[src/rtl/top.sv]
// top: sequential radix-4 Booth multiplier, 8b signed x 4b signed, one result every 4 cycles
//   clk           rising-edge clock
//   rst           synchronous active-high reset
//   multiplicand  signed operand A (8b), sampled on the LOAD edge
//   multiplier    signed operand B (4b), sampled on the LOAD edge
//   product       registered P[7:0] of A*B, updated on the DONE edge
//   cout          registered P[8] of A*B, updated on the DONE edge
module top (
  input  logic       clk,
  input  logic       rst,
  input  logic [7:0] multiplicand,
  input  logic [3:0] multiplier,
  output logic [7:0] product,
  output logic       cout
);
  typedef enum logic [1:0] {LOAD, STEP0, STEP1, DONE} state_t;
  state_t state, state_nx;
  logic [11:0] a, acc, pp;
  logic [4:0] q;
  logic is_load, is_step, is_done;
  always_ff @(posedge clk)
    state <= rst ? LOAD : state_nx;
  always_comb
    state_nx = state == LOAD ? STEP0 : state == STEP0 ? STEP1 : state == STEP1 ? DONE : LOAD;
  // a is kept 12 bits wide so that 2A and the shifted 4A of multiplicand = -128 stay exact
  always_comb begin
    is_load = state == LOAD;
    is_step = state == STEP0 || state == STEP1;
    is_done = state == DONE;
    pp = q[2:0] == 3'b001 || q[2:0] == 3'b010 ? a :
         q[2:0] == 3'b011 ? a << 1 :
         q[2:0] == 3'b100 ? -(a << 1) :
         q[2:0] == 3'b101 || q[2:0] == 3'b110 ? -a : '0;
  end
  always_ff @(posedge clk)
    if (rst) begin
      a <= '0;
      q <= '0;
      acc <= '0;
      product <= '0;
      cout <= 1'b0;
    end else begin
      if (is_load) begin
        a <= {{4{multiplicand[7]}}, multiplicand};
        q <= {multiplier, 1'b0};
        acc <= '0;
      end
      if (is_step) begin
        acc <= acc + pp;
        a <= a << 2;
        q <= {{2{q[4]}}, q[4:2]};
      end
      if (is_done) begin
        product <= acc[7:0];
        cout <= acc[8];
      end
    end
endmodule

[config.mk]
export PLATFORM = asap7
export DESIGN_NAME = top
export DESIGN_NICKNAME = d
export VERILOG_FILES = /design/src/rtl/top.sv
export SDC_FILE = /design/constraint.sdc
export NUM_CORES = 1
export LEC_CHECK = 0
export BUFFER_PORTS_ARGS = -buffer_cell BUFx4_ASAP7_75t_R
export CORE_MARGIN = 2
export CORE_UTILIZATION = 60
export CORNER = TC
export DETAILED_ROUTE_END_ITERATION = 8
export PLACE_DENSITY_LB_ADDON = 0.2
export SYNTH_ARGS = -nofsm -noshare
export SYNTH_HDL_FRONTEND = slang
export SYNTH_SLANG_ARGS = --single-unit
export TNS_END_PERCENT = 1
[constraint.sdc]
# times in ps, capacitances in fF
create_clock -name clk -period 510 [get_ports clk]
set_input_delay 25.5 -clock clk [delete_from_list [all_inputs] [get_ports clk]]
set_output_delay 25.5 -clock clk [all_outputs]
set_load 0.5 [all_outputs]
==> results of run 1 <==
[cell usage in the layout (no fill, tap or decap), drive strengths merged, types with 8 or more instances in the layout]
cell,n
AND2,8
AND3,11
AO21,12
BUF,40
DFFHQN,34
INV,40
NAND2,31
NOR2,17
OA21,14
OA211,20
OR2,12
OR3,14
XNOR2,11
[kinds of logic after synthesis]
kind of cell             Yosys count  share of synthesized area
AO/OA/AOI/OAI                     76                     0.2629
XOR/XNOR                          12                    0.05436
adder cells (fa/ha/maj)           10                    0.04260
buffers and inverters             62                     0.1014
flip-flops                        34                     0.2759
AND/OR/NAND/NOR                  104                     0.2629
[sequential cells by signal, indices dropped and copies added (netlist names)]
register / flops
q: 5
acc: 9
cout: 1
product: 8
a: 9
state: 2
[worst paths after layout]
kind | start | end | slack [ps] | cells after the start
setup / recovery | q[0] | acc[8] | 20 | 15
setup reg to reg | q[0] | acc[8] | 20 | 15
hold reg to reg | acc[7] | acc[7] | 65 | 1
hold / removal | multiplier[3] | q[4] | 6 | 2
[cell type report]
cell class | instances | area share
repair buffers | 33 | 0.07952
multi-input cells | 202 | 0.5574
well taps | 56 | 0.04067
clock inverters | 1 | 0.001816
inverters | 39 | 0.04285
clock buffers | 7 | 0.03086
flip-flops and latches | 34 | 0.2469
[routing by layer]
metal  wire, um  track usage  share of wire  vias up
M7            0            0              0        -
M6            0            0              0        0
M5           15      0.01552          0.022        0
M4           48      0.02004          0.070       22
M3          355       0.1303           0.52      122
M2          266       0.1311           0.39     1443
M1            -            -              -     1048
[worst reg2reg max path, stage delays in order (launching register included)]
cell and delay (ps):
DFFHQNx1_ASAP7_75t_R 81, MAJx2_ASAP7_75t_R 40, XNOR2x1_ASAP7_75t_R 26, OAI21x1_ASAP7_75t_R 21, FAx1_ASAP7_75t_R 27, INVx1_ASAP7_75t_R 17
FAx1_ASAP7_75t_R 30, FAx1_ASAP7_75t_R 33, INVx1_ASAP7_75t_R 23, AO31x2_ASAP7_75t_R 26, AO31x2_ASAP7_75t_R 25, MAJx2_ASAP7_75t_R 25
MAJx2_ASAP7_75t_R 24, XNOR2x2_ASAP7_75t_R 37, NAND3x1_ASAP7_75t_R 17, AND3x1_ASAP7_75t_R 25
[per-stage QoR]
stage	setup slack, ps	instance area, um^2	hold WS (ps)	util	power [W]
finish	20.29	40.15	5.688	0.6927	0.0002483
global route	0.7470	40.15	1.052	0.6927	0.0002553
CTS	18.28	40.15	4.264	0.6927	0.0002481
detailed placement	22.45	38.77	62.86	0.6688	0.0001709
global placement	30.18	38.77	63.67	0.6688	0.0001703
floorplan	33.37	35.94	40.43	-	0.0001615
[power groups by stage]
stage,clock network [W],registers (W),logic (W)
final,0.0000801,0.0000971,0.0000711
after detailed placement,0,0.000101,0.0000704
after floorplan,0,0.0000940,0.0000675
after CTS,0.0000802,0.0000970,0.0000709
after global placement,0,0.000100,0.0000699
after global routing,0.0000833,0.0000976,0.0000744
==> out/qor.txt, run 1 <==
Number of instances in the synthesized netlist: 298
Residual DRC: 0
Worst setup path category: flip-flop to flip-flop
Most used flip-flop cell after synthesis: DFFHQNx1_ASAP7_75t_R
Critical Path AT: 535 ps
Signed area change from the synthesized netlist to the final layout: 11.72%
DRT Wirelength: 686 um
Die Y: 11.74 um
Number of warnings printed during yosys synthesis: 1
Floorplan row count: 28
Portion of total power attributed to combinational logic: 0.286
Routed via count divided by cell count: 7.083
Post-synthesis sequential area ratio: 0.2759
Maximum buffer depth of the clock tree: 2
Largest clock skew in the final design: 4.945 ps
Reg power frac: 0.391
Number of flip-flops and latches in the synthesized netlist: 34
Psw: 0.00007528 W
Mean cell area of the mapped netlist: 0.1206 um^2
Multi-input logic area: 22.38 um^2
Number of max-slew violations in the final report: 0
Post-Syn Nets: 315
Largest net degree at the start of global routing: 24
Clock slew at the register clock pins of the worst setup and hold paths: 37 ps
ANT nets after route: 0
Detailed Route Iter0 Violations: 71
Final estimated routing congestion in global placement: 0.5911
Portion of the clock cycle consumed by the worst path in the final layout: 0.9602
Number of failing hold endpoints at the final stage: 0
Kind of launch point of the worst setup path: flip-flop
Share of synthesized registers carrying an async set or reset: 0
Antenna Diode Count: 0
Area of the die: 137.8 um^2
Final Net Count: 332
Register area: 9.914 um^2
Gates resized, CTS repair: 0
CTS tree: built
PwrDens: 6183 nW/um^2
Max-slew headroom: 0.5711
Top achievable clock speed: 2042 MHz
Via count of the first global-routing pass: 2422
Crit path cell chain: MAJx2 -> XNOR2x1 -> OAI21x1 -> FAx1 -> INVx1 -> FAx1 -> FAx1 -> INVx1 -> AO31x2 -> AO31x2 -> MAJx2 -> MAJx2 -> XNOR2x2 -> NAND3x1 -> AND3x1
I/O pin count: 23
Lkg Pwr: 37.67 nW
Share of the synthesized area in the top cell type: 0.2759
Clock Latency Late Sink: 54 ps
Number of CTS-inserted buffers: 5
Number of unique standard cell types used by synthesis: 35
Post-DP HPWL: 508.2 um
Path type of the worst min-delay path: input pin to flip-flop
Root cell of the clock tree: BUFx2_ASAP7_75t_R
Required arrival time at the worst endpoint: 555 ps
Global route overflow: 0
Dpl cells: 363
Switching power share of the total: 0.3032
Share of layout cells above drive strength 1: 0.4082
Transition time of the tightest slew-check pin: 137.3 ps
Count of vias placed by the detailed router: 2635
Minimum period implied by the final worst setup slack: 489.7 ps
Die boundary width: 11.74 um
Starting density of the core: 0.6200
Worst IR drop on VDD: 2469 uV
Number of sinks driven by the clock tree: 34
Level count of the clock H-tree: 2
Final setup TNS: 0 ps
Global-route wire length before repair: 1118 um
Area inside the core boundary: 57.97 um^2
Cell Area, Synth: 35.94 um^2
Internal Pwr Total: 0.0001730 W
Cell Count, Final, Fillers Out: 372
Detailed Routing Iterations Pass 1: 3
Largest fanout of any net on the critical path: 6
Post-detailed-route wirelength per cell: 1.844 um
Cells taking the most area after synthesis: DFFHQNx1_ASAP7_75t_R (28%), NAND2x1_ASAP7_75t_R (7.3%), OA211x2_ASAP7_75t_R (6.5%)
Ranking of synthesized cells by instance count: INVx1_ASAP7_75t_R (38), DFFHQNx1_ASAP7_75t_R (34), NAND2x1_ASAP7_75t_R (30)
Result of the run: completed
Crit path max-delay cell type: DFFHQNx1_ASAP7_75t_R
Count of buffers added by post-CTS timing repair for setup: 0
Max-capacitance violation count: 0
Leading area contributor after synthesis: DFFHQNx1_ASAP7_75t_R
Delay of the slowest critical-path stage: 81 ps
Count of hold buffers inserted by post-cts repair: 1
Unrepaired setup endpoints after global routing: false
Endpoints failing setup: 0
Most repeated cell in the gate-level netlist after synthesis: INVx1_ASAP7_75t_R
Family with the most delay on the worst path: adder cells
GRT Util Overall: 0.06157
Buf+Inv Stages, Crit Path: 2
Number of port buffers: 22
Clock power frac: 0.323
Endpoint class of the critical path: flip-flop
Layout filler cell count: 322
No activity file was read; power rests on OpenSTA's default activity.
==> run 2: changes to the inputs <==
Settings changed: CELL_PAD_IN_SITES_DETAIL_PLACEMENT set to 2, CELL_PAD_IN_SITES_GLOBAL_PLACEMENT set to 2, CORE_UTILIZATION 60 to 39, PLACE_DENSITY set to 0.84, PLACE_DENSITY_LB_ADDON 0.2 to unset.
==> out/qor.txt, run 2 (synthesized netlist as in run 1, its figures left out) <==
Clock Latency Late Sink: 55 ps (about the same)
Psw: 0.00007658 W (+1.7%)
I/O pin count: 23 (unchanged)
Endpoints failing setup: 0 (unchanged)
Floorplan row count: 34 (+21%)
Layout filler cell count: 579 (+80%)
Largest fanout of any net on the critical path: 7 (+1)
M3 Resource Use GR: 0.1169 (-0.01336)
Internal Pwr Total: 0.0001649 W (-4.6%)
Max-slew headroom: 0.5002 (-0.07088)
Global routing's busiest layer: M2
Clock power frac: 0.297 (-0.026)
Crit path cell chain: XNOR2x1 -> BUFx3 -> OR2x2 -> OR3x1 -> AND4x1 -> FAx1 -> INVx1 -> AO21x1 -> AO31x2 -> MAJx2 -> MAJx2 -> XNOR2x2 -> AO21x1 -> AND3x1
Detailed Routing Iterations Pass 1: 4 (+1)
Area of placed instances: 39.26 um^2 (+1.3%)
Count of buffers added by post-CTS timing repair for setup: 0 (unchanged)
Worst setup path category: flip-flop to flip-flop
Largest net degree at the start of global routing: 24 (unchanged)
Top achievable clock speed: 2034 MHz (-0.38%)
ANT nets after route: 0 (unchanged)
Detailed Route Iter0 Violations: 33 (-54%)
CTS tree: built
Crit path max-delay cell type: DFFHQNx1_ASAP7_75t_R
DP Worst Slack: 17.04 ps (-5.408 ps)
Number of failing hold endpoints at the final stage: 0 (unchanged)
GRT Util Overall: 0.05552 (-0.006052)
Die Y: 13.60 um (+16%)
Clock slew at the register clock pins of the worst setup and hold paths: 36 ps (about the same)
Antenna Diode Count: 0 (unchanged)
Commonest non-fill, non-tap cells in the layout: INVx1_ASAP7_75t_R (38), DFFHQNx1_ASAP7_75t_R (33), NAND2x1_ASAP7_75t_R (30), BUFx4_ASAP7_75t_R (22), OA211x2_ASAP7_75t_R (20)
Kind of launch point of the worst setup path: flip-flop
Path type of the worst min-delay path: input pin to flip-flop
Fin worst setup slack: 18.43 ps (-1.855 ps)
Final non-filler cell area: 40.55 um^2 (+0.98%)
Max-capacitance violation count: 0 (unchanged)
Starting density of the core: 0.4119 (-0.2080)
Residual DRC: 0 (unchanged)
DRT Wirelength: 826 um (+20%)
Number of port buffers: 22 (unchanged)
Path depth of the worst reg2reg path: 14 (-1)
Final Net Count: 334 (+0.60%)
Registers with the most flip-flops: a x9, acc x9, product x8
Minimum period implied by the final worst setup slack: 491.6 ps (+1.855 ps)
Number of cells on the worst hold path: 4 (+2)
Result of the run: completed
Required arrival time at the worst endpoint: 554 ps (about the same)
Largest clock skew in the final design: 4.752 ps (-0.1933 ps)
Cell depth of the worst setup path: 14 (-1)
Family with the most delay on the worst path: simple AND/OR/NAND/NOR gates
PwrDens: 5958 nW/um^2 (-3.6%)
Routed via count divided by cell count: 6.927 (-2.2%)
Portion of total power attributed to combinational logic: 0.302 (+0.016)
Area inside the core boundary: 87.25 um^2 (+51%)
Unrepaired setup endpoints after global routing: false
Post-DP HPWL: 626 um (+23%)
Delay of the slowest critical-path stage: 78 ps (-3 ps)
Final setup TNS: 0 ps (unchanged)
Number of CTS-inserted buffers: 5 (unchanged)
Critical Path AT: 536 ps (about the same)
Root cell of the clock tree: BUFx2_ASAP7_75t_R
Core utilization of the finished layout: 0.4647 (-0.2279)
Level count of the clock H-tree: 2 (unchanged)
Final estimated routing congestion in global placement: 0.5565 (-5.9%)
Portion of the clock cycle consumed by the worst path in the final layout: 0.9639 (+0.003638)
Count of vias placed by the detailed router: 2674 (+1.5%)
Global route overflow: 0 (unchanged)
Tot Pwr: 0.0002416 W (-2.7%)
Switching power share of the total: 0.3170 (+0.01379)
Signed area change from the synthesized netlist to the final layout: 12.82%
Area of the die: 184.9 um^2 (+34%)
Via count of the first global-routing pass: 2541 (+4.9%)
Post-detailed-route wirelength per cell: 2.140 um (+16%)
Global-route track usage on M2: 0.1180 (-0.01314)
Buf+Inv Stages, Crit Path: 2 (unchanged)
Number of max-slew violations in the final report: 0 (unchanged)
Die boundary width: 13.60 um (+16%)
Reg power frac: 0.401 (+0.010)
Commonest non-fill, non-tap cell in the layout: INVx1_ASAP7_75t_R
Share of layout cells above drive strength 1: 0.4151 (+0.006866)
Global-route wire length before repair: 1304 um (+17%)
Transition time of the tightest slew-check pin: 159.9 ps (+22.68 ps)
Lkg Pwr: 37.72 nW (+0.14%)
Worst IR drop on VDD: 1340 uV (-46%)
Endpoint class of the critical path: flip-flop
Maximum buffer depth of the clock tree: 2 (unchanged)
Grt M4 use: 0.01957 (-0.0004754)
Number of sinks driven by the clock tree: 34 (unchanged)
-- run 2: cell types whose count changed in the layout (fill, tap and decap cells not counted), sizes merged --
cell | previous run | this run
BUF | 40 | 43
INV | 40 | 39
-- run 2: final cells by class --
class / instances / area, um^2 / area share
Multi-Input combinational cell: 202 / 22.38 / 0.5520
Sequential cell: 34 / 9.929 / 0.2449
Timing Repair Buffer: 35 / 3.412 / 0.08414
Tap cell: 68 / 1.983 / 0.04890
Inverter: 39 / 1.720 / 0.04243
Clock buffer: 8 / 1.123 / 0.02769
-- run 2: path summary, 6_finish.rpt --
path	startpoint	end	slack, ps
min reg2reg	acc[7]	acc[7]	67
max reg2reg	q[1]	acc[8]	18
min	multiplicand[0]	a[0]	9
max	q[1]	acc[8]	18
-- run 2: layer usage --
| metal | routed length (um) | share of wire |
|---|---|---|
| M7 | 0 | 0 |
| M6 | 0 | 0 |
| M5 | 16 | 0.019 |
| M4 | 51 | 0.062 |
| M3 | 424 | 0.51 |
| M2 | 333 | 0.40 |
-- run 2: per-stage QoR --
step | hold slack, ps | std cells
2_1_floorplan | 40.43 | 298
3_3_place_gp | 65.52 | 376
3_5_place_dp | 65.98 | 376
4_1_cts | 2.823 | 385
5_1_grt | 5.733 | 386
6_report | 8.810 | 386
-- run 2: worst register-to-register path: cells and delay by family (launching register included) --
family	cells	stage delay (ps)
and+or+nand+nor	4	115
adders and majority gates	3	98
DFF	1	78
AOI/OAI and AO/OA	3	70
xor gates and xnor gates	2	69
buffers and inverters	2	52
-- run 2: power groups by stage --
| stage | Sequential, W | Combinational (W) | Clock (W) |
|---|---|---|---|
| 2_1_floorplan | 0.0000940 | 0.0000675 | 0 |
| 3_3_place_gp | 0.000100 | 0.0000718 | 0 |
| 3_5_place_dp | 0.000101 | 0.0000724 | 0 |
| 4_1_cts | 0.0000970 | 0.0000730 | 0.0000731 |
| 5_1_grt | 0.0000977 | 0.0000763 | 0.0000757 |
| 6_report | 0.0000969 | 0.0000729 | 0.0000718 |
-- run 2: timing repair --
action | 4_1_cts | 5_1_grt
endpoints found under the setup margin | 0 | 1
resized for setup | 0 | 1
hold endpoints to repair | 2 | 1
hold buffers | 1 | 1
==> run 3: changes to the inputs <==
Clock period 510 ps to 520 ps, I/O delays scaled along.
==> out/qor.txt, run 3 (synthesized netlist as in run 1, its figures left out) <==
Area of placed instances: 39.12 um^2 (-0.37%)
Worst IR drop on VDD: 1188 uV (-11%)
Max-capacitance violation count: 0 (unchanged)
Floorplan row count: 34 (unchanged)
Clock Latency Late Sink: 55 ps (about the same)
Area of the die: 184.9 um^2 (unchanged)
Critical Path AT: 537 ps (+2 ps)
Routed via count divided by cell count: 6.904 (-0.34%)
Maximum buffer depth of the clock tree: 2 (unchanged)
Endpoints failing setup: 0 (unchanged)
Family with the most delay on the worst path: compound AO/OA/AOI/OAI gates
Path type of the worst min-delay path: input pin to flip-flop
Delay of the slowest critical-path stage: 73 ps (-5 ps)
Global-route wire length before repair: 1372 um (+5.2%)
Area inside the core boundary: 87.25 um^2 (unchanged)
Count of vias placed by the detailed router: 2658 (-0.60%)
Post-DP HPWL: 642.3 um (+2.6%)
Result of the run: completed
Multi-input logic area: 22.38 um^2 (unchanged)
Register area: 9.914 um^2 (-0.15%)
Kind of launch point of the worst setup path: flip-flop
Max-slew headroom: 0.4791 (-0.02113)
Detailed Route Iter0 Violations: 57 (+73%)
Final Net Count: 333 (-0.30%)
Worst Min Path Start: multiplicand[0]
Endpoint class of the critical path: flip-flop
Commonest non-fill, non-tap cells in the layout: INVx1_ASAP7_75t_R (38), DFFHQNx1_ASAP7_75t_R (34), NAND2x1_ASAP7_75t_R (30), BUFx4_ASAP7_75t_R (22), OA211x2_ASAP7_75t_R (20)
Post-detailed-route wirelength per cell: 2.208 um (+3.2%)
Die boundary width: 13.60 um (unchanged)
Number of CTS-inserted buffers: 5 (unchanged)
ANT nets after route: 0 (unchanged)
Layout filler cell count: 572 (-1.2%)
Final non-filler cell area: 40.39 um^2 (-0.40%)
Registers with the most flip-flops: a x9, acc x9, product x8
Worst setup path category: flip-flop to flip-flop
Die Y: 13.60 um (unchanged)
Top achievable clock speed: 2025 MHz (-0.44%)
Unrepaired setup endpoints after global routing: false
Largest net degree at the start of global routing: 24 (unchanged)
Lkg Pwr: 37.35 nW (-0.99%)
GRT Util Overall: 0.05806 (+0.002533)
Buf+Inv Stages, Crit Path: 2 (unchanged)
Portion of the clock cycle consumed by the worst path in the final layout: 0.9495 (-0.01438)
Level count of the clock H-tree: 2 (unchanged)
Number of sinks driven by the clock tree: 34 (unchanged)
Clock slew at the register clock pins of the worst setup and hold paths: 36 ps (about the same)
Final setup TNS: 0 ps (unchanged)
PwrDens: 5874 nW/um^2 (-1.4%)
Worst reg2reg startpoint: a[1]
Via count of the first global-routing pass: 2709 (+6.6%)
Residual DRC: 0 (unchanged)
Required arrival time at the worst endpoint: 564 ps (+10 ps)
DRT Wirelength: 850 um (+2.9%)
Final estimated routing congestion in global placement: 0.5941 (+6.8%)
Crit path cell chain: BUFx3 -> NAND2x1 -> AO21x1 -> OAI22x1 -> AO21x1 -> FAx1 -> FAx1 -> INVx1 -> AO31x2 -> AO31x2 -> MAJx2 -> MAJx2 -> XNOR2x2 -> NAND3x1 -> AND3x1
Worst setup startpoint: a[1]
Commonest non-fill, non-tap cell in the layout: INVx1_ASAP7_75t_R
CTS tree: built
Starting density of the core: 0.4119 (unchanged)
Detailed Routing Iterations Pass 1: 4 (unchanged)
Core utilization of the finished layout: 0.4629 (-0.001838)
Global route overflow: 0 (unchanged)
Largest clock skew in the final design: 4.845 ps (+0.09299 ps)
Number of failing hold endpoints at the final stage: 0 (unchanged)
Largest fanout of any net on the critical path: 8 (+1)
Signed area change from the synthesized netlist to the final layout: 12.37%
Minimum period implied by the final worst setup slack: 493.7 ps (+2.160 ps)
Share of layout cells above drive strength 1: 0.4101 (-0.005000)
I/O pin count: 23 (unchanged)
Antenna Diode Count: 0 (unchanged)
Transition time of the tightest slew-check pin: 166.7 ps (+6.761 ps)
Reg2reg setup slack: 26 ps (+8 ps)
Number of max-slew violations in the final report: 0 (unchanged)
Root cell of the clock tree: BUFx2_ASAP7_75t_R
Crit path max-delay cell type: DFFHQNx1_ASAP7_75t_R
Number of port buffers: 22 (unchanged)
-- run 3: changes by cell type in the layout (fill, tap and decap cells not counted) --
cell | before | now
BUFx6f_ASAP7_75t_R | 1 | 0
DFFHQNx1_ASAP7_75t_R | 33 | 34
DFFHQNx2_ASAP7_75t_R | 1 | 0
-- run 3: per-stage QoR --
stage	total power, W	setup slack (ps)	hold WS, ps	std cells
2_1_floorplan	0.0001584	43.37	40.93	298
3_3_place_gp	0.0001684	32.88	65.83	375
3_5_place_dp	0.0001696	25.91	65.77	375
4_1_cts	0.0002376	25.21	0.6492	383
5_1_grt	0.0002453	5.145	6.339	385
6_report	0.0002373	26.27	10.97	385
-- run 3: report_power, final --
part / internal, W / switching (W)
registers: 0.0000851 / 0.0000101
logic: 0.0000361 / 0.0000353
clock network: 0.0000403 / 0.0000304
-- run 3: layout make-up --
type | instances | share of cell area
timing repair buffer | 34 | 0.08087
tap | 68 | 0.04910
sequential | 34 | 0.2455
clock buffer | 8 | 0.02780
inverter | 39 | 0.04260
multi-input combinational | 202 | 0.5542
-- run 3: routing by layer --
metal  global-route usage  routed length (um)  up-vias
M6                      0                   0        0
M3                 0.1258                 431      125
M1                      -                   -     1047
M2                 0.1172                 340     1460
M7                      0                   0        -
M5                0.01469                  22        0
M4                0.02196                  56       26
-- run 3: path summary, 6_finish.rpt --
kind	end	depth (start not counted)
max reg2reg	acc[8]	15
min reg2reg	acc[7]	1
min	a[0]	4
max	acc[8]	15
-- run 3: what timing repair did --
action	in CTS	in global routing
resized for setup	0	0
hold buffers	0	2
setup buffers	0	0
hold endpoints to repair	0	3
-- run 3: worst min-delay path, stage by stage --
cell                delay, ps
BUFx4_ASAP7_75t_R          22
INVx1_ASAP7_75t_R           8
OA21x2_ASAP7_75t_R         20
NOR2x1_ASAP7_75t_R          8
